This design was run with modified .lib files in place of the original ASAP7 PDK's. Gate delays, capacitances and power were changed (see the excerpt below), so these are not the results of the original ASAP7. The PDK's .lef, .gds and wire RC files are unchanged.

<file path="src/rtl/iram_loader.sv">
// Monitor-side loader/dumper for the instruction RAM: packs an rx byte stream into words, or streams words out as tx bytes.
// Optional running byte checksum is built when IRAM_LOADER_CHKSUM_EN is defined.
module iram_loader #(
  parameter int IADR_W = 10,
  parameter int CNT_W  = 11
) (
  input  logic              clk,
  input  logic              rst,
  input  logic              cmd_load,
  input  logic              cmd_dump,
  input  logic [IADR_W-1:0] start_wadr,
  input  logic [CNT_W-1:0]  word_count,
  input  logic [7:0]        rx_data,
  input  logic              rx_valid,
  output logic [7:0]        tx_data,
  output logic              tx_valid,
  input  logic              tx_ready,
  output logic [IADR_W-1:0] i_ram_wadr,
  output logic [31:0]       i_ram_wdata,
  output logic              i_ram_wen,
  output logic [IADR_W-1:0] i_ram_radr,
  input  logic [31:0]       i_ram_rdata,
  output logic              i_read_sel,
  output logic              busy,
  output logic              done,
  output logic [7:0]        chksum
);

  typedef enum logic [2:0] {
    IDLE, LOAD, WRITE, RD_ADR, RD_WAIT, SEND, FIN
  } state_t;

  state_t              state_q, state_d;
  logic [IADR_W-1:0]   adr_q, adr_d;
  logic [CNT_W-1:0]    rem_q, rem_d;
  logic [1:0]          idx_q, idx_d;
  logic [31:0]         shift_q, shift_d;

  always_ff @(posedge clk) begin
    if (rst) begin
      state_q <= IDLE;
      adr_q   <= '0;
      rem_q   <= '0;
      idx_q   <= '0;
      shift_q <= '0;
    end else begin
      state_q <= state_d;
      adr_q   <= adr_d;
      rem_q   <= rem_d;
      idx_q   <= idx_d;
      shift_q <= shift_d;
    end
  end

  // One shift register serves both directions: load shifts bytes in at the top, dump shifts them out at the bottom.
  always_comb begin
    state_d = state_q;
    adr_d   = adr_q;
    rem_d   = rem_q;
    idx_d   = idx_q;
    shift_d = shift_q;
    case (state_q)
      IDLE: begin
        if (cmd_load || cmd_dump) begin
          adr_d = start_wadr;
          rem_d = word_count;
          idx_d = '0;
          if (word_count == '0)
            state_d = FIN;
          else if (cmd_load)
            state_d = LOAD;
          else
            state_d = RD_ADR;
        end
      end
      LOAD: begin
        if (rx_valid) begin
          shift_d = {rx_data, shift_q[31:8]};
          idx_d   = idx_q + 2'd1;
          if (idx_q == 2'd3)
            state_d = WRITE;
        end
      end
      WRITE: begin
        adr_d   = adr_q + IADR_W'(1);
        rem_d   = rem_q - CNT_W'(1);
        state_d = (rem_q == CNT_W'(1)) ? FIN : LOAD;
      end
      RD_ADR: state_d = RD_WAIT;
      RD_WAIT: begin
        shift_d = i_ram_rdata;
        idx_d   = '0;
        state_d = SEND;
      end
      SEND: begin
        if (tx_ready) begin
          shift_d = {8'h00, shift_q[31:8]};
          idx_d   = idx_q + 2'd1;
          if (idx_q == 2'd3) begin
            adr_d   = adr_q + IADR_W'(1);
            rem_d   = rem_q - CNT_W'(1);
            state_d = (rem_q == CNT_W'(1)) ? FIN : RD_ADR;
          end
        end
      end
      FIN:     state_d = IDLE;
      default: state_d = IDLE;
    endcase
  end

  assign i_ram_wen   = (state_q == WRITE);
  assign i_ram_wadr  = adr_q;
  assign i_ram_wdata = shift_q;
  assign i_ram_radr  = adr_q;
  assign i_read_sel  = (state_q == RD_ADR) || (state_q == RD_WAIT) || (state_q == SEND);
  assign tx_valid    = (state_q == SEND);
  assign tx_data     = shift_q[7:0];
  assign busy        = (state_q != IDLE);
  assign done        = (state_q == FIN);

`ifdef IRAM_LOADER_CHKSUM_EN
  logic [7:0] chk_q, chk_d;

  always_comb begin
    chk_d = chk_q;
    if (state_q == IDLE && (cmd_load || cmd_dump))
      chk_d = '0;
    else if (state_q == LOAD && rx_valid)
      chk_d = chk_q + rx_data;
    else if (state_q == SEND && tx_ready)
      chk_d = chk_q + shift_q[7:0];
  end

  always_ff @(posedge clk) begin
    if (rst) chk_q <= '0;
    else     chk_q <= chk_d;
  end

  assign chksum = chk_q;
`else
  assign chksum = 8'h00;
`endif

endmodule

</file>
<file path="config.mk">
export PLATFORM = asap7
export DESIGN_NAME = iram_loader
export DESIGN_NICKNAME = d
export VERILOG_FILES = /design/src/rtl/iram_loader.sv
export SDC_FILE = /design/constraint.sdc
export NUM_CORES = 1
export LEC_CHECK = 0
export ABC_CLOCK_PERIOD_IN_PS = 710
export BC_NLDM_LIB_FILES = /design/modified/asap7sc7p5t_AO_RVT_FF_nldm_211120.lib /design/modified/asap7sc7p5t_INVBUF_RVT_FF_nldm_220122.lib /design/modified/asap7sc7p5t_OA_RVT_FF_nldm_211120.lib /design/modified/asap7sc7p5t_SIMPLE_RVT_FF_nldm_211120.lib /design/modified/asap7sc7p5t_SEQ_RVT_FF_nldm_220123.lib
export BUFFER_PORTS_ARGS = -buffer_cell BUFx2_ASAP7_75t_R
export CORE_MARGIN = 2
export CORE_UTILIZATION = 56
export CORNER = BC
export CTS_BUF_LIST = BUFx8_ASAP7_75t_R BUFx16f_ASAP7_75t_R
export CTS_CLUSTER_DIAMETER = 10
export CTS_CLUSTER_SIZE = 14
export DETAILED_ROUTE_END_ITERATION = 10
export PLACE_DENSITY = 0.95
export SETUP_SLACK_MARGIN = 30.0
export SYNTH_ARGS = -nofsm -noshare
export SYNTH_HDL_FRONTEND = slang
export SYNTH_SLANG_ARGS = --single-unit
</file>
<file path="constraint.sdc">
# times in ps, capacitances in fF
create_clock -name clk -period 710 [get_ports clk]
set_clock_uncertainty 10 [all_clocks]
set_input_delay 106.5 -clock clk [delete_from_list [all_inputs] [get_ports clk]]
set_output_delay 106.5 -clock clk [all_outputs]
set_load 1 [all_outputs]
</file>
<file path="asap7_excerpts/config.mk">
# From asap7/config.mk (excerpt)
# A value set with ?= is a default, which the design's own settings replace.
export DONT_USE_CELLS          = *x1p*_ASAP7* *xp*_ASAP7*
export DONT_USE_CELLS          += SDF* ICG*
export IO_PLACER_H             ?= M4
export IO_PLACER_V             ?= M5
export PLACE_DENSITY ?= 0.60
export MIN_ROUTING_LAYER       ?= M2
export MIN_CLK_ROUTING_LAYER   ?= M4
export MAX_ROUTING_LAYER       ?= M7
</file>
<file path="asap7_excerpts/tech.lef">
# From asap7/lef/asap7_tech_1x_201209.lef (excerpt)
LAYER M2
  TYPE ROUTING ;
  DIRECTION HORIZONTAL ;
  WIDTH 0.018 ;
  PITCH 0.045 0.036 ;
END M2
LAYER M3
  TYPE ROUTING ;
  DIRECTION VERTICAL ;
  PITCH 0.036 ;
  WIDTH 0.018 ;
END M3
LAYER M4
  TYPE ROUTING ;
  DIRECTION HORIZONTAL ;
  PITCH 0.048 ;
  WIDTH 0.024 ;
END M4
LAYER M5
  TYPE ROUTING ;
  DIRECTION VERTICAL ;
  PITCH 0.048 ;
  WIDTH 0.024 ;
END M5
LAYER M6
  TYPE ROUTING ;
  DIRECTION HORIZONTAL ;
  PITCH 0.064 ;
  WIDTH 0.032 ;
END M6
LAYER M7
  TYPE ROUTING ;
  DIRECTION VERTICAL ;
  PITCH 0.064 ;
  WIDTH 0.032 ;
  TYPE ROUTING ;
  DIRECTION VERTICAL ;
END M7
# From asap7/lef/asap7sc7p5t_28_R_1x_220121a.lef (excerpt)
SITE asap7sc7p5t
  CLASS CORE ;
  SIZE 0.054 BY 0.270 ;
END asap7sc7p5t
</file>
<file path="asap7_excerpts/setRC.tcl">
# From asap7/setRC.tcl (excerpt)
# kohm/um and fF/um, for estimates until the routed wires are extracted.
set_layer_rc -layer M2 -resistance 4.62311E-02 -capacitance 1.84542E-01
set_layer_rc -layer M3 -resistance 3.63251E-02 -capacitance 1.53955E-01
set_layer_rc -layer M4 -resistance 2.03083E-02 -capacitance 1.89434E-01
set_layer_rc -layer M5 -resistance 1.93005E-02 -capacitance 1.71593E-01
set_layer_rc -layer M6 -resistance 1.18619E-02 -capacitance 1.76146E-01
set_layer_rc -layer M7 -resistance 1.25311E-02 -capacitance 1.47030E-01
set_wire_rc -signal -resistance 3.23151E-02 -capacitance 1.73323E-01
set_wire_rc -clock -resistance 5.13971E-02 -capacitance 1.44549E-01
</file>
<file path="asap7_excerpts/modified/cells.lib">
/* modified .lib (not the original values) */
/* An excerpt, not the whole library; the values are the modified ones that the flow read. Cells:
   for some kinds of gate, the type with the most total area after synthesis of run 1. It also
   covers part of the worst setup path after layout of run 1. Some of that path's arcs have their
   delay table, with only the index points near the path's slews and loads. Further tables are
   examples, with their first few index points only. Units and nominal conditions, the same in each
   file, are given once. Everything else is left out. */
/* /design/modified/asap7sc7p5t_AO_RVT_FF_nldm_211120.lib (modified) */
library (asap7sc7p5t_AO_RVT_FF_nldm_211120) {
  delay_model : table_lookup;
  capacitive_load_unit (1,ff);
  leakage_power_unit : "1pW";
  time_unit : "1ps";
  voltage_unit : "1V";
  nom_voltage : 0.77;
  lu_table_template (delay_template_7x7_x1) {
    variable_1 : input_net_transition;
    variable_2 : total_output_net_capacitance;
  }
  power_lut_template (power_template_7x7_x1) {
    variable_1 : input_transition_time;
    variable_2 : total_output_net_capacitance;
  }
  cell (AOI211x1_ASAP7_75t_R) {
    area : 0.17496;
    leakage_power () {
      value : 39.0318;
    }
    pin (Y) {
      direction : output;
      function : "(!A1 * !B * !C) + (!A2 * !B * !C)";
      timing () {
        related_pin : "A1";
        timing_sense : negative_unate;
        timing_type : combinational;
        cell_rise (delay_template_7x7_x1) {
          index_1 ("5, 10");
          index_2 ("0.72, 1.44");
          values ( \
            "10.6856, 13.7441", \
            "11.8519, 14.9245" \
          );
        }
      }
      internal_power () {
        related_pin : "C";
        when : "(!A1 * !A2 * !B)";
        rise_power (power_template_7x7_x1) {
          index_1 ("5, 10");
          index_2 ("0.72, 1.44");
          values ( \
            "0.206859, 0.210465", \
            "0.202244, 0.204694" \
          );
        }
      }
    }
    pin (A1) {
      direction : input;
      capacitance : 0.979874;
      rise_capacitance : 0.970597;
      fall_capacitance : 0.979874;
    }
    pin (A2) {
      direction : input;
      capacitance : 1.06679;
      rise_capacitance : 1.04987;
      fall_capacitance : 1.06679;
    }
    pin (B) {
      direction : input;
      capacitance : 1.04333;
      rise_capacitance : 1.02588;
      fall_capacitance : 1.04333;
    }
    pin (C) {
      direction : input;
      capacitance : 1.13386;
      rise_capacitance : 1.13386;
      fall_capacitance : 1.13209;
    }
  }
}
/* /design/modified/asap7sc7p5t_INVBUF_RVT_FF_nldm_220122.lib (modified) */
library (asap7sc7p5t_INVBUF_RVT_FF_nldm_211120) {
  lu_table_template (delay_template_7x7_x1) {
    variable_1 : input_net_transition;
    variable_2 : total_output_net_capacitance;
  }
  cell (BUFx2_ASAP7_75t_R) {
    area : 0.0729;
    leakage_power () {
      value : 109.593;
    }
    pin (Y) {
      direction : output;
      function : "A";
      timing () {
        related_pin : "A";
        timing_sense : positive_unate;
        timing_type : combinational;
        cell_rise (delay_template_7x7_x1) {
          index_1 ("40, 80");
          index_2 ("1.44, 2.88");
          values ( \
            "27.2712, 30.371", \
            "33.5411, 36.813" \
          );
        }
      }
    }
    pin (A) {
      direction : input;
      capacitance : 0.848252;
      rise_capacitance : 0.848252;
      fall_capacitance : 0.847758;
    }
  }
  cell (INVx1_ASAP7_75t_R) {
    area : 0.04374;
    leakage_power () {
      value : 28.3761;
    }
    pin (Y) {
      direction : output;
      function : "!A";
    }
    pin (A) {
      direction : input;
      capacitance : 0.717902;
      rise_capacitance : 0.717862;
      fall_capacitance : 0.717902;
    }
  }
  cell (INVx2_ASAP7_75t_R) {
    area : 0.05832;
    pin (Y) {
      direction : output;
      function : "!A";
      timing () {
        related_pin : "A";
        timing_sense : negative_unate;
        timing_type : combinational;
        cell_rise (delay_template_7x7_x1) {
          index_1 ("80, 160");
          index_2 ("2.88, 5.76, 11.52, 23.04");
          values ( \
            "20.1642, 28.4331, 40.8575, 59.4439", \
            "27.3995, 38.5863, 55.3843, 80.322" \
          );
        }
        cell_fall (delay_template_7x7_x1) {
          index_1 ("40, 80");
          index_2 ("2.88, 5.76, 11.52");
          values ( \
            "12.6278, 18.3764, 26.9845", \
            "15.9492, 23.5895, 35.3561" \
          );
        }
      }
    }
    pin (A) {
      direction : input;
      capacitance : 1.38647;
      rise_capacitance : 1.38546;
      fall_capacitance : 1.38647;
    }
  }
}
/* /design/modified/asap7sc7p5t_OA_RVT_FF_nldm_211120.lib (modified) */
library (asap7sc7p5t_OA_RVT_FF_nldm_211120) {
  lu_table_template (delay_template_7x7_x1) {
    variable_1 : input_net_transition;
    variable_2 : total_output_net_capacitance;
  }
  power_lut_template (power_template_7x7_x1) {
    variable_1 : input_transition_time;
    variable_2 : total_output_net_capacitance;
  }
  cell (OA211x2_ASAP7_75t_R) {
    area : 0.11664;
    leakage_power () {
      value : 156.015;
    }
    pin (Y) {
      direction : output;
      function : "(A1 * B * C) + (A2 * B * C)";
      timing () {
        related_pin : "A1";
        timing_sense : positive_unate;
        timing_type : combinational;
        cell_rise (delay_template_7x7_x1) {
          index_1 ("5, 10, 20");
          index_2 ("1.44, 2.88");
          values ( \
            "18.391, 21.1313", \
            "19.7398, 22.3891", \
            "22.3365, 25.0502" \
          );
        }
      }
      internal_power () {
        related_pin : "C";
        when : "(!A1 * A2 * B)";
        rise_power (power_template_7x7_x1) {
          index_1 ("5, 10, 20");
          index_2 ("1.44, 2.88, 5.76");
          values ( \
            "0.237034, 0.24323, 0.252767", \
            "0.234835, 0.240822, 0.250442", \
            "0.232107, 0.237165, 0.240115" \
          );
        }
      }
    }
    pin (A1) {
      direction : input;
      capacitance : 0.568224;
      rise_capacitance : 0.563471;
      fall_capacitance : 0.568224;
    }
    pin (A2) {
      direction : input;
      capacitance : 0.59894;
      rise_capacitance : 0.59857;
      fall_capacitance : 0.59894;
    }
    pin (B) {
      direction : input;
      capacitance : 0.458868;
      rise_capacitance : 0.458868;
      fall_capacitance : 0.451806;
    }
    pin (C) {
      direction : input;
      capacitance : 0.469624;
      rise_capacitance : 0.469624;
      fall_capacitance : 0.461099;
    }
  }
}
/* /design/modified/asap7sc7p5t_SIMPLE_RVT_FF_nldm_211120.lib (modified) */
library (asap7sc7p5t_SIMPLE_RVT_FF_nldm_250407) {
  lu_table_template (delay_template_7x7) {
    variable_1 : input_net_transition;
    variable_2 : total_output_net_capacitance;
  }
  cell (AND3x1_ASAP7_75t_R) {
    area : 0.08748;
    cell_leakage_power : 92.8545;
    leakage_power () {
      value : 92.8545;
    }
    pin (Y) {
      direction : output;
      function : "(A * B * C)";
      timing () {
        related_pin : "A";
        timing_sense : positive_unate;
        timing_type : combinational;
        cell_rise (delay_template_7x7) {
          index_1 ("5, 10, 20");
          index_2 ("0.72, 1.44");
          values ( \
            "17.1568, 19.9452", \
            "18.5246, 21.2975", \
            "21.2359, 24.0233" \
          );
        }
      }
    }
    pin (A) {
      direction : input;
      capacitance : 0.97345;
      rise_capacitance : 0.972109;
      fall_capacitance : 0.97345;
    }
    pin (B) {
      direction : input;
      capacitance : 0.912546;
      rise_capacitance : 0.912546;
      fall_capacitance : 0.895901;
    }
    pin (C) {
      direction : input;
      capacitance : 0.961671;
      rise_capacitance : 0.961671;
      fall_capacitance : 0.943882;
    }
  }
  cell (NAND2x1_ASAP7_75t_R) {
    area : 0.08748;
    cell_leakage_power : 80.3251;
    leakage_power () {
      value : 80.3251;
    }
    pin (Y) {
      direction : output;
      function : "(!A) + (!B)";
      timing () {
        related_pin : "A";
        timing_sense : negative_unate;
        timing_type : combinational;
        cell_rise (delay_template_7x7) {
          index_1 ("5, 10");
          index_2 ("0.72, 1.44");
          values ( \
            "6.04885, 7.61062", \
            "7.3273, 8.8984" \
          );
        }
      }
    }
    pin (A) {
      direction : input;
      capacitance : 1.26241;
      rise_capacitance : 1.26241;
      fall_capacitance : 1.22301;
    }
    pin (B) {
      direction : input;
      capacitance : 1.26424;
      rise_capacitance : 1.26236;
      fall_capacitance : 1.26424;
    }
  }
  cell (NOR2x1_ASAP7_75t_R) {
    area : 0.08748;
    cell_leakage_power : 69.7268;
    leakage_power () {
      value : 69.7268;
    }
    pin (Y) {
      direction : output;
      function : "(!A * !B)";
      timing () {
        related_pin : "A";
        timing_sense : negative_unate;
        timing_type : combinational;
        cell_rise (delay_template_7x7) {
          index_1 ("5, 10, 20");
          index_2 ("0.72, 1.44, 2.88");
          values ( \
            "8.51189, 10.8817, 15.5169", \
            "10.0408, 12.4863, 17.1446", \
            "12.0106, 14.9263, 20.1024" \
          );
        }
      }
    }
    pin (A) {
      direction : input;
      capacitance : 1.68863;
      rise_capacitance : 1.63176;
      fall_capacitance : 1.68863;
    }
    pin (B) {
      direction : input;
      capacitance : 1.71149;
      rise_capacitance : 1.71149;
      fall_capacitance : 1.70846;
    }
  }
  cell (OR3x1_ASAP7_75t_R) {
    area : 0.08748;
    cell_leakage_power : 97.561;
    leakage_power () {
      value : 97.561;
    }
    pin (Y) {
      direction : output;
      function : "(A) + (B) + (C)";
      timing () {
        related_pin : "A";
        timing_sense : positive_unate;
        timing_type : combinational;
        cell_fall (delay_template_7x7) {
          index_1 ("40, 80");
          index_2 ("11.52, 23.04, 46.08");
          values ( \
            "59.7741, 88.9286, 146.956", \
            "67.3549, 96.7528, 154.824" \
          );
        }
      }
    }
    pin (A) {
      direction : input;
      capacitance : 0.849804;
      rise_capacitance : 0.849804;
      fall_capacitance : 0.848207;
    }
    pin (B) {
      direction : input;
      capacitance : 0.797143;
      rise_capacitance : 0.781898;
      fall_capacitance : 0.797143;
    }
    pin (C) {
      direction : input;
      capacitance : 0.840148;
      rise_capacitance : 0.823112;
      fall_capacitance : 0.840148;
    }
  }
  cell (TIELOx1_ASAP7_75t_R) {
    area : 0.04374;
    cell_leakage_power : 1.56968;
    leakage_power () {
      value : 1.56968;
    }
    pin (L) {
      direction : output;
      function : "0";
    }
  }
}
/* /design/modified/asap7sc7p5t_SEQ_RVT_FF_nldm_220123.lib (modified) */
library (asap7sc7p5t_SEQ_RVT_FF_nldm_220123) {
  lu_table_template (delay_template_7x7) {
    variable_1 : input_net_transition;
    variable_2 : total_output_net_capacitance;
  }
  power_lut_template (passive_power_template_7x1) {
    variable_1 : input_transition_time;
  }
  cell (DFFHQNx1_ASAP7_75t_R) {
    area : 0.2916;
    leakage_power () {
      value : 155.219;
    }
    pin (QN) {
      direction : output;
      function : "IQN";
      timing () {
        related_pin : "CLK";
        timing_sense : non_unate;
        timing_type : rising_edge;
        cell_rise (delay_template_7x7) {
          index_1 ("5, 10, 20");
          index_2 ("5.76, 11.52, 23.04");
          values ( \
            "42.3526, 55.4384, 80.3716", \
            "43.6316, 56.7282, 81.6519", \
            "45.7468, 58.8316, 83.763" \
          );
        }
      }
    }
    pin (CLK) {
      direction : input;
      capacitance : 0.715154;
      rise_capacitance : 0.708905;
      fall_capacitance : 0.715154;
      internal_power () {
        when : "(!D * !QN)";
        fall_power (passive_power_template_7x1) {
          index_1 ("5, 10");
          values ( \
            "0.781034, 0.774729" \
          );
        }
      }
    }
    pin (D) {
      direction : input;
      capacitance : 0.851249;
      rise_capacitance : 0.851249;
      fall_capacitance : 0.848381;
    }
    ff (IQN,IQNN) {
      clocked_on : "CLK";
      next_state : "!D";
    }
  }
}
</file>
The following results are with the modified .lib, not the original.
# [Cells and area after synthesis of run 1, for the excerpt's cell types]
[synth_cell_usage] cell_type="DFFHQNx1" count=58 total_area_um2=16.913
[synth_cell_usage] cell_type="OA211x2" count=46 total_area_um2=5.365
[synth_cell_usage] cell_type="AOI211x1" count=29 total_area_um2=5.074
[synth_cell_usage] cell_type="BUFx2" count=48 total_area_um2=3.499
[synth_cell_usage] cell_type="NAND2x1" count=33 total_area_um2=2.887
[synth_cell_usage] cell_type="INVx1" count=63 total_area_um2=2.756
[synth_cell_usage] cell_type="AND3x1" count=24 total_area_um2=2.100
[synth_cell_usage] cell_type="OR3x1" count=15 total_area_um2=1.312
[synth_cell_usage] cell_type="NOR2x1" count=10 total_area_um2=0.875
[synth_cell_usage] cell_type="INVx2" count=3 total_area_um2=0.175
[synth_cell_usage] cell_type="TIELOx1" count=1 total_area_um2=0.044
[synth_cell_usage] cell_type="other types (19)" count=119 total_area_um2=12.685
[synth_cell_usage] cell_type="total" count=449 total_area_um2=53.684

# [Worst setup path after layout of run 1, arc by arc]
# With extracted wires. A load is pins plus wire; the timer also models wire resistance, so a delay can differ from the table's value at that load.
[layout_launch] kind="register to output" launch_clock_arrival_ps=58.0
[layout_path_arcs] cell_type="DFFHQNx1" pins="CLK->QN" edges="rise->rise" wire_delay_in_ps=0.0 in_slew_ps=16.8 load_cap_fF=13.79 cell_delay_ps=62.1 t_out_ps=120.0
[layout_path_arcs] cell_type="INVx2" pins="A->Y" edges="rise->fall" wire_delay_in_ps=2.5 in_slew_ps=75.7 load_cap_fF=9.71 cell_delay_ps=29.8 t_out_ps=152.3
[layout_path_arcs] cell_type="OR3x1" pins="A->Y" edges="fall->fall" wire_delay_in_ps=1.0 in_slew_ps=44.7 load_cap_fF=20.21 cell_delay_ps=79.0 t_out_ps=232.3
[layout_path_arcs] cell_type="INVx2" pins="A->Y" edges="fall->rise" wire_delay_in_ps=2.3 in_slew_ps=123.0 load_cap_fF=8.06 cell_delay_ps=39.2 t_out_ps=273.7
[layout_path_arcs] cell_type="BUFx2" pins="A->Y" edges="rise->rise" wire_delay_in_ps=0.7 in_slew_ps=52.8 load_cap_fF=1.30 cell_delay_ps=28.9 t_out_ps=303.4
[layout_capture] arrival_time_ps=303.6 required_ps=593.5 slack_ps=289.9

The following results are with the modified .lib, not the original.
==> results of run 1 <==
==> cell type report <==
class / instances / area, sq um / share of cell area, %
tap: 70 / 2.04 / 3.21
timing repair buffer: 133 / 9.72 / 15.3
tie: 8 / 0.350 / 0.550
clock buffer: 9 / 1.57 / 2.48
multi-input combinational: 266 / 29.2 / 45.9
clock inverter: 7 / 0.860 / 1.35
inverter: 66 / 2.93 / 4.61
sequential: 58 / 16.9 / 26.6
==> registers in the layout, indices dropped and copies added (netlist names) <==
signal / flops
i_ram_radr: 10
i_ram_wdata: 32
idx_q: 2
rem_q: 11
state_q: 3
==> how the worst max path moves through the flow <==
stage / start / end / slack, ps
floorplan: cmd_load / i_ram_radr[7]$_SDFFE_PP0P_ / 429
global route: state_q[1]$_SDFFE_PP0P_ / tx_valid / 280
finish: state_q[1]$_SDFFE_PP0P_ / tx_valid / 290
global placement: rst / i_ram_radr[7]$_SDFFE_PP0P_ / 320
CTS: state_q[1]$_SDFFE_PP0P_ / tx_valid / 291
detailed placement: rst / i_ram_radr[9]$_SDFFE_PP0P_ / 315
==> stage by stage <==
step           setup WS (ps)  utilization (%)  cell area [sq um]
6_report                 290             69.2               63.6
5_1_grt                  280             69.2               63.6
4_1_cts                  291             69.2               63.6
3_5_place_dp             315             66.6               61.1
3_3_place_gp             320             66.6               61.1
2_1_floorplan            429                -               54.0
==> logic make-up (layout without fill, tap and decap cells) <==
| kind of cell | Yosys count | in the layout |
|---|---|---|
| and+or+nand+nor | 117 | 117 |
| buffers and inverters | 124 | 215 |
| AOI/OAI and AO/OA | 149 | 149 |
| DFF | 58 | 58 |
| other | 1 | 8 |
==> power by group through the flow <==
stage / Clock, uW / Sequential [uW] / Combinational, uW
global route: 138 / 214 / 209
finish: 134 / 212 / 200
CTS: 134 / 212 / 200
global placement: 0 / 216 / 196
floorplan: 0 / 207 / 167
detailed placement: 0 / 217 / 199
==> synth_stat cells, types with 4 or more instances <==
cell	instances
AND2x2	17
AND3x1	24
AO21x1	30
AO32x1	15
AOI211x1	29
AOI21x1	7
AOI221x1	5
BUFx2	48
BUFx3	6
BUFx6f	4
DFFHQNx1	58
INVx1	63
NAND2x1	33
NOR2x1	10
OA211x2	46
OA21x2	8
OAI21x1	5
OR2x2	4
OR3x1	15
OR4x1	4
==> layer usage <==
| layer | routed length, microns | share of wire, % |
|---|---|---|
| M2 | 492 | 35 |
| M3 | 665 | 47 |
| M4 | 153 | 11 |
| M5 | 95 | 6.8 |
| M6 | 0 | 0 |
| M7 | 0 | 0 |
==> worst register-to-register path, stage by stage, from the launching register on <==
cell and delay (ps):
DFFHQNx1 82, NOR2x2 32, AO32x1 50, AOI21x1 80, AND2x2 40, AO32x1 22
==> metrics.txt, run 1 <==
Fmax 2.38 GHz; vias in the first global route 4262; average size of a mapped cell 0.120 sq um; Crit path buffers/inverters 3; fin. max-slew vios 0; Tcrit/Tclk final 59.2%; clk sinks 58; status finished, final reports clean; number of post-CTS setup repair buffers 0; Max-slew headroom 30.6%; Placer Congestion 0.586; final hold violations 0; fin crit period 420 ps; Leak 0.0433 uW; clock root buffer BUFx8; first-pass GRT wire length 2.20 mm; CP required 594 ps; Layout Cells excl Fill 617; Gate power share 36.7%; hold depth 1; Max VDD drop 0.00289 V; clock power share 24.5%; main combinational cell family by area after synthesis compound AO/OA/AOI/OAI gates; maxcap violations 0; DRC errors left 0; gr busiest metal M2; routing usage on M4 2.95%; RSZ-0062 raised after global routing no; initial drt markers 174; chip width 13.8 microns; Clock Latency Late Sink 58 ps; XOR/XNOR Fraction of Synth Area 0%; Synth area leaders DFFHQNx1 (32%), OA211x2 (10%), AOI211x1 (9.5%), BUFx2 (6.5%), NAND2x1 (5.4%); Simple-Gate Fraction of Synth Area 19.8%; most used cell, CP INVx2; area grow syn2layout 18.4%; fraction of the mapped netlist area in adder cells 0%; H-tree depth 3; Placeable Area 91.9 sq um; sw power 216 uW; Worst Setup End Kind output pin; fill cell count 425; Max Buffers Root-to-Sink 2; setup tns final 0 ps; sink of the worst hold path i_ram_wdata[7]$_SDFFE_PP0P_; drt pass-1 iters 4; Hold Slack 27.8 ps; nets 609; reg2reg start state_q[0]$_SDFFE_PP0P_; hold_sp i_ram_wdata[7]$_SDFFE_PP0P_; overall power consumption 546 uW; Internal 330 uW; CTS Buf Count 9; yosys warns 1; Critical R2R Capture i_ram_radr[9]$_SDFFE_PP0P_; Flop pwr share 38.9%; actual slew at the worst max-slew pin 222 ps; Yosys top cell area share 31.5%; die span in y 13.8 microns; Startpoint Class flip-flop; drt via density 7.41; proportion of layout cells with a drive suffix above 1 42.2%; Top Family by Delay on Critical Path buffers and inverters; critical path type reg -> out; CTS tree done; largest net degree at the start of global routing 49; worst hold path class reg -> reg; PostCTS Resize Cnt 0; commonest non-fill, non-tap cell in the layout BUFx2; post-route ant nets 0; final WL 1.41 mm; Net Sw Frac 39.6%; CP Data Arrival Time 304 ps; r2r setup slk 385 ps; routed vias 4575; # port buffers 131; sequential area share after synthesis 31.5%; full die area 190 sq um; Netlist Area Pre-Place 53.7 sq um; Hold Buf Count CTS 0; row cnt 35; total gr overflow 0; post-synth cell types 30; Post-synth top flop DFFHQNx1; total track usage 8.69%; DP HPWL 1.08 mm; Clk pin slew, worst setup/hold paths 17 ps; most frequent cells in the layout BUFx2 (131), INVx1 (63), DFFHQNx1 (58); Power Dens Cells 8590 nW/um^2; I/O pins 140; per-cell routed wire length 2.28 microns; complex-gate fraction of the synthesized area 34.6%; FF+latch count, synth 58; GRT M2 Usage 18.4%; Ant. Diodes 0; Yosys top cell by area DFFHQNx1; crit-path cells INVx2 > OR3x1 > INVx2 > BUFx2; placed insts 601; CP Max Fanout 20; worst-case reg-to-reg path depth 5; max incr delay on CP 79 ps; CP Depth 4; GR Layer Usage M3 17.1%; Async S/R FF share, synth 0%; # setup viols final 0; Starting Density 58.4%; Synth Instances 449; Slowest-stage cell, CP OR3x1
Note: power is estimated with default switching activity, not from simulation.
==> run 2: changes to the inputs <==
--- a/config.mk
+++ b/config.mk
@@ -5,17 +5,17 @@
 export SDC_FILE = /design/constraint.sdc
 export NUM_CORES = 1
 export LEC_CHECK = 0
-export ABC_CLOCK_PERIOD_IN_PS = 710
+export ABC_CLOCK_PERIOD_IN_PS = 391
 export BC_NLDM_LIB_FILES = /design/modified/asap7sc7p5t_AO_RVT_FF_nldm_211120.lib /design/modified/asap7sc7p5t_INVBUF_RVT_FF_nldm_220122.lib /design/modified/asap7sc7p5t_OA_RVT_FF_nldm_211120.lib /design/modified/asap7sc7p5t_SIMPLE_RVT_FF_nldm_211120.lib /design/modified/asap7sc7p5t_SEQ_RVT_FF_nldm_220123.lib
 export BUFFER_PORTS_ARGS = -buffer_cell BUFx2_ASAP7_75t_R
 export CORE_MARGIN = 2
-export CORE_UTILIZATION = 56
+export CORE_UTILIZATION = 52
 export CORNER = BC
 export CTS_BUF_LIST = BUFx8_ASAP7_75t_R BUFx16f_ASAP7_75t_R
 export CTS_CLUSTER_DIAMETER = 10
 export CTS_CLUSTER_SIZE = 14
 export DETAILED_ROUTE_END_ITERATION = 10
-export PLACE_DENSITY = 0.95
+export PLACE_DENSITY = 0.93
 export SETUP_SLACK_MARGIN = 30.0
 export SYNTH_ARGS = -nofsm -noshare
 export SYNTH_HDL_FRONTEND = slang
==> constraint.sdc (replaced) <==
# times in ps, capacitances in fF
create_clock -name clk -period 391 [get_ports clk]
set_clock_uncertainty 10 [all_clocks]
set_input_delay 58.65 -clock clk [delete_from_list [all_inputs] [get_ports clk]]
set_output_delay 58.65 -clock clk [all_outputs]
set_load 1 [all_outputs]
The following results are with the modified .lib, not the original.
==> run 2 against run 1 <==
Net effect: global-route usage is 0.64 points lower; setup slack worse by 250 ps; combinational power is 80% higher; sequential share of layout area is 0.41 points lower; first-iteration DRC count is 37% lower; cell count is 0.81% higher; hold slack worse by 8.3 ps; flip-flop and latch count stayed put; register-to-register slack worse by 320 ps; design area is 1.6% higher; via count is 1.0% lower.
==> metrics.txt, run 2 (synthesis results as in run 1) <==
status finished, final reports clean (unchanged); fin. max-slew vios 0 (unchanged); Tcrit/Tclk final 89.0%; Starting Density 53.2% (was 58.4%); Internal 600 uW (was 330 uW); Clk pin slew, worst setup/hold paths 18 ps (was 17 ps); initial drt markers 110 (was 174); final WL 1.36 mm (was 1.41 mm); DP HPWL 1.05 mm (was 1.08 mm); drt pass-1 iters 4 (unchanged); Max VDD drop 0.00643 V (was 0.00289 V); worst hold path class in -> reg (was reg -> reg); Max-slew headroom 50.7% (was 30.6%); Largest register FFs 32 (unchanged); RSZ-0062 raised after global routing no (unchanged); CP required 322 ps (was 594 ps); fin crit period 348 ps; commonest non-fill, non-tap cell in the layout BUFx2 (unchanged); Hold Slack 19.5 ps (was 27.8 ps); area grow syn2layout 20.3% (was 18.4%); Fmax 2.87 GHz; largest net degree at the start of global routing 49 (unchanged); DRC errors left 0 (unchanged); Power Dens Cells 15500 nW/um^2 (was 8590 nW/um^2); proportion of layout cells with a drive suffix above 1 42.5% (was 42.2%); PostCTS Resize Cnt 1 (was 0); clk sinks 58 (unchanged); Flop pwr share 38.4% (was 38.9%); CP Max Fanout 20 (unchanged); H-tree depth 3 (unchanged); actual slew at the worst max-slew pin 158 ps (was 222 ps); Placeable Area 101 sq um (was 91.9 sq um); final hold violations 0 (unchanged); full die area 201 sq um (was 190 sq um); vias in the first global route 4255 (was 4262); Worst Setup End Kind output pin (unchanged); Gate power share 36.1% (was 36.7%); Max Buffers Root-to-Sink 2 (unchanged); first-pass GRT wire length 2.11 mm (was 2.20 mm); drt via density 7.28 (was 7.41); Clock Latency Late Sink 58 ps (about the same); Ant. Diodes 0 (unchanged); most frequent cells in the layout BUFx2 (131), INVx1 (63), DFFHQNx1 (58) (unchanged); maxcap violations 0 (unchanged); critical path type reg -> out (unchanged); number of post-CTS setup repair buffers 0 (unchanged); # setup viols final 0 (unchanged); routed vias 4527 (was 4575); Net Sw Frac 40.0% (was 39.6%); setup tns final 0 ps (unchanged); chip width 14.2 microns (was 13.8 microns); clock power share 25.5% (was 24.5%); CTS Buf Count 9 (unchanged); CP Data Arrival Time 279 ps (was 304 ps); Placer Congestion 0.575 (was 0.586); Leak 0.0437 uW (was 0.0433 uW); CTS tree done (unchanged); post-route ant nets 0 (unchanged); Hold Buf Count CTS 0 (unchanged); sw power 400 uW (was 216 uW); # port buffers 131 (unchanged); die span in y 14.2 microns (was 13.8 microns); total track usage 8.05% (was 8.69%); Startpoint Class flip-flop (unchanged); nets 610 (was 609); per-cell routed wire length 2.19 microns (was 2.28 microns); I/O pins 140 (unchanged); total gr overflow 0 (unchanged); clock root buffer BUFx8 (unchanged); row cnt 37 (was 35)
==> run 2: path summary, 6_finish.rpt <==
| kind | startpoint | end | slack (ps) | depth (start not counted) |
|---|---|---|---|---|
| worst max-delay path | state_q[0]$_SDFFE_PP0P_ | i_ram_wen | 43 | 4 |
| worst min-delay path | start_wadr[8] | i_ram_radr[8]$_SDFFE_PP0P_ | 20 | 3 |
| worst max register to register | state_q[0]$_SDFFE_PP0P_ | i_ram_radr[7]$_SDFFE_PP0P_ | 67 | 5 |
| worst min register to register | i_ram_wdata[3]$_SDFFE_PP0P_ | i_ram_wdata[3]$_SDFFE_PP0P_ | 28 | 1 |
==> run 2: layout make-up <==
type / count / area, sq um
Sequential cell: 58 / 16.9
Tie cell: 8 / 0.350
Timing Repair Buffer: 134 / 9.87
Tap cell: 74 / 2.16
Clock inverter: 7 / 1.59
Inverter: 66 / 2.93
Fill cell: 499 / 36.3
Multi-Input combinational cell: 266 / 29.2
Clock buffer: 9 / 1.57
==> run 2: worst max-delay path, cell delays in order, from the launching register on <==
cell and delay [ps]:
DFFHQNx1 78, NAND2x1 27, OR2x2 50, INVx2 29, BUFx2 31
==> run 2: routing by layer <==
layer | up-vias | global-route usage [%] | part of all wire (%) | wire length, microns
M2 | 2303 | 16.4 | 33 | 446
M3 | 391 | 16.5 | 48 | 649
M5 | 0 | 3.27 | 6.5 | 89
M6 | 0 | 0 | 0 | 0
M1 | 1741 | - | - | -
M7 | - | 0 | 0 | 0
M4 | 92 | 2.99 | 13 | 177
==> run 2: stage by stage <==
step	util [%]	area, sq um	worst slack [ps]	total power, uW	std cells
6_report	64.0	64.6	43.1	1000	622
5_1_grt	64.0	64.6	37.0	1030	622
4_1_cts	64.0	64.6	45.1	1000	622
3_5_place_dp	60.9	61.4	73.8	753	606
3_3_place_gp	60.9	61.4	79.4	746	606
2_1_floorplan	-	54.0	150	680	456
==> run 2: power by group through the flow <==
stage	Sequential [uW]	Combinational (uW)	Clock (uW)
2_1_floorplan	376	303	0
5_1_grt	388	378	265
3_5_place_dp	393	360	0
6_report	384	361	255
3_3_place_gp	391	355	0
4_1_cts	384	361	257
==> run 3: changes to the inputs <==
--- a/config.mk
+++ b/config.mk
@@ -8,14 +8,17 @@
 export ABC_CLOCK_PERIOD_IN_PS = 391
 export BC_NLDM_LIB_FILES = /design/modified/asap7sc7p5t_AO_RVT_FF_nldm_211120.lib /design/modified/asap7sc7p5t_INVBUF_RVT_FF_nldm_220122.lib /design/modified/asap7sc7p5t_OA_RVT_FF_nldm_211120.lib /design/modified/asap7sc7p5t_SIMPLE_RVT_FF_nldm_211120.lib /design/modified/asap7sc7p5t_SEQ_RVT_FF_nldm_220123.lib
 export BUFFER_PORTS_ARGS = -buffer_cell BUFx2_ASAP7_75t_R
+export CELL_PAD_IN_SITES_DETAIL_PLACEMENT = 2
+export CELL_PAD_IN_SITES_GLOBAL_PLACEMENT = 2
 export CORE_MARGIN = 2
-export CORE_UTILIZATION = 52
+export CORE_UTILIZATION = 31
 export CORNER = BC
 export CTS_BUF_LIST = BUFx8_ASAP7_75t_R BUFx16f_ASAP7_75t_R
 export CTS_CLUSTER_DIAMETER = 10
 export CTS_CLUSTER_SIZE = 14
 export DETAILED_ROUTE_END_ITERATION = 10
-export PLACE_DENSITY = 0.93
+export PLACE_DENSITY = 0.92
+export REMOVE_ABC_BUFFERS = 1
 export SETUP_SLACK_MARGIN = 30.0
 export SYNTH_ARGS = -nofsm -noshare
 export SYNTH_HDL_FRONTEND = slang
The following results are with the modified .lib, not the original.
==> run 3 against run 2 <==
Net effect: sequential power barely moved; power rose by 0.14%; combinational power rose by 4%; global-route usage fell by 1.3 points; largest power group unchanged.
==> metrics.txt, run 3 (synthesis results as in run 1) <==
cell area after layout 64.9 sq um (was 64.6 sq um); final core occ 38.3% (was 64.0%); Sequential Area 16.9 sq um (unchanged); most frequent cells in the layout BUFx2 (131), INVx1 (63), DFFHQNx1 (58) (unchanged); CTS tree done (unchanged); Hold Slack 19.0 ps (was 19.5 ps); largest net degree at the start of global routing 49 (unchanged); CP required 322 ps (about the same); actual slew at the worst max-slew pin 161 ps (was 158 ps); Max VDD drop 0.00312 V (was 0.00643 V); worst hold path class in -> reg (unchanged); most used cell, CP INVx2; # port buffers 131 (unchanged); routed vias 4548 (was 4527); area taken by multi-input logic gates 29.2 sq um (about the same); DRC errors left 0 (unchanged); area grow syn2layout 20.8% (was 20.3%); fill cell count 1043 (was 499); max incr delay on CP 63 ps (was 78 ps); M3 WL post-DR 697 microns (was 649 microns); Ant. Diodes 0 (unchanged); per-cell routed wire length 2.62 microns (was 2.19 microns); Top Family by Delay on Critical Path buffers and inverters (was flip-flops); dpl cell area 62.3 sq um (was 61.4 sq um); H-tree depth 3 (unchanged); CP Max Fanout 13 (was 20); Tcrit/Tclk final 87.4% (was 89.0%); vias in the first global route 4471 (was 4255); Max-slew headroom 49.8% (was 50.7%); chip width 17.2 microns (was 14.2 microns); nets 613 (was 610); Starting Density 31.7% (was 53.2%); maxcap violations 0 (unchanged); DRT M2 WL 699 microns (was 446 microns); Startpoint Class flip-flop (unchanged); drt via density 7.03 (was 7.28); wire length on M4 236 microns (was 177 microns); CP Data Arrival Time 273 ps (was 279 ps); Placer Congestion 0.550 (was 0.575); critical path type reg -> out (unchanged); RSZ-0062 raised after global routing no (unchanged); Leak 0.0442 uW (was 0.0437 uW); fin crit period 342 ps (was 348 ps); I/O pins 140 (unchanged); Hold Buf Count CTS 0 (unchanged); Power Dens Cells 15400 nW/um^2 (was 15500 nW/um^2); clk sinks 58 (unchanged); total track usage 6.72% (was 8.05%); Fmax 2.93 GHz (was 2.87 GHz); DP HPWL 1.32 mm (was 1.05 mm); clock root buffer BUFx8 (unchanged); Placeable Area 169 sq um (was 101 sq um); Worst Setup End Kind output pin (unchanged); die span in y 17.2 microns (was 14.2 microns); final WL 1.69 mm (was 1.36 mm); final hold violations 0 (unchanged); CTS Buf Count 9 (unchanged); Largest register FFs 32 (unchanged); setup tns final 0 ps (unchanged); drt pass-1 iters 3 (was 4); full die area 294 sq um (was 201 sq um); initial drt markers 126 (was 110); crit-path cells INVx2 > OR3x1 > INVx2 > BUFx2 (was NAND2x1 > OR2x2 > INVx2 > BUFx2); commonest non-fill, non-tap cell in the layout BUFx2 (unchanged); fin. max-slew vios 0 (unchanged); number of post-CTS setup repair buffers 0 (unchanged); first-pass GRT wire length 2.55 mm (was 2.11 mm); Crit path buffers/inverters 3 (was 2); Clock Latency Late Sink 59 ps (was 58 ps); Clk pin slew, worst setup/hold paths 18 ps (about the same); # setup viols final 0 (unchanged); post-route ant nets 0 (unchanged); Max Buffers Root-to-Sink 2 (unchanged); total gr overflow 0 (unchanged); overall power consumption 1000 uW (about the same); row cnt 48 (was 37); status finished, final reports clean (unchanged); proportion of layout cells with a drive suffix above 1 42.6% (was 42.5%); Slowest-stage cell, CP DFFHQNx1 (unchanged); PostCTS Resize Cnt 0 (was 1)
[run 3: through the flow]
stage / setup WS [ps] / instances
global route: 40.8 / 647
floorplan: 79.6 / 398
detailed placement: 82.8 / 630
CTS: 47.8 / 646
finish: 49.2 / 647
global placement: 90.8 / 630
[run 3: worst paths after layout]
kind                                                   from                           to  slack (ps)  cells after the start
worst max-delay path                state_q[1]$_SDFFE_PP0P_                     tx_valid          49                      4
worst min-delay path                          start_wadr[8]   i_ram_radr[8]$_SDFFE_PP0P_          19                      3
worst max register to register      state_q[2]$_SDFFE_PP0P_   i_ram_radr[9]$_SDFFE_PP0P_         108                      6
worst min register to register  i_ram_wdata[6]$_SDFFE_PP0P_  i_ram_wdata[6]$_SDFFE_PP0P_          28                      1
[run 3: worst register-to-register path, stage by stage, from the launching register on]
cell and delay [ps]:
DFFHQNx1 60, INVx1 39, AO32x1 51, AOI21x1 31
BUFx6f 35, AND2x2 27, AO32x1 21
[run 3: power by group]
group | switching, uW | leakage (uW) | internal (uW)
Clock | 130 | 0.00215 | 114
Combinational | 215 | 0.0324 | 161
Sequential | 55.8 | 0.00969 | 325
[run 3: cell type report]
class	count	area share (%)
multi-input combinational	266	45.0
sequential	58	26.1
timing repair buffer	137	15.8
inverter	66	4.52
tap	96	4.32
clock buffer	9	2.43
clock inverter	7	1.30
tie	8	0.540
[run 3: routing by layer]
layer	GRT usage, %	part of all wire [%]	vias up
M1	-	-	1747
M2	15.3	41	2452
M3	11.6	41	295
M4	4.07	14	54
M5	2.15	3.5	0
M6	0	0	0
M7	0	0	-
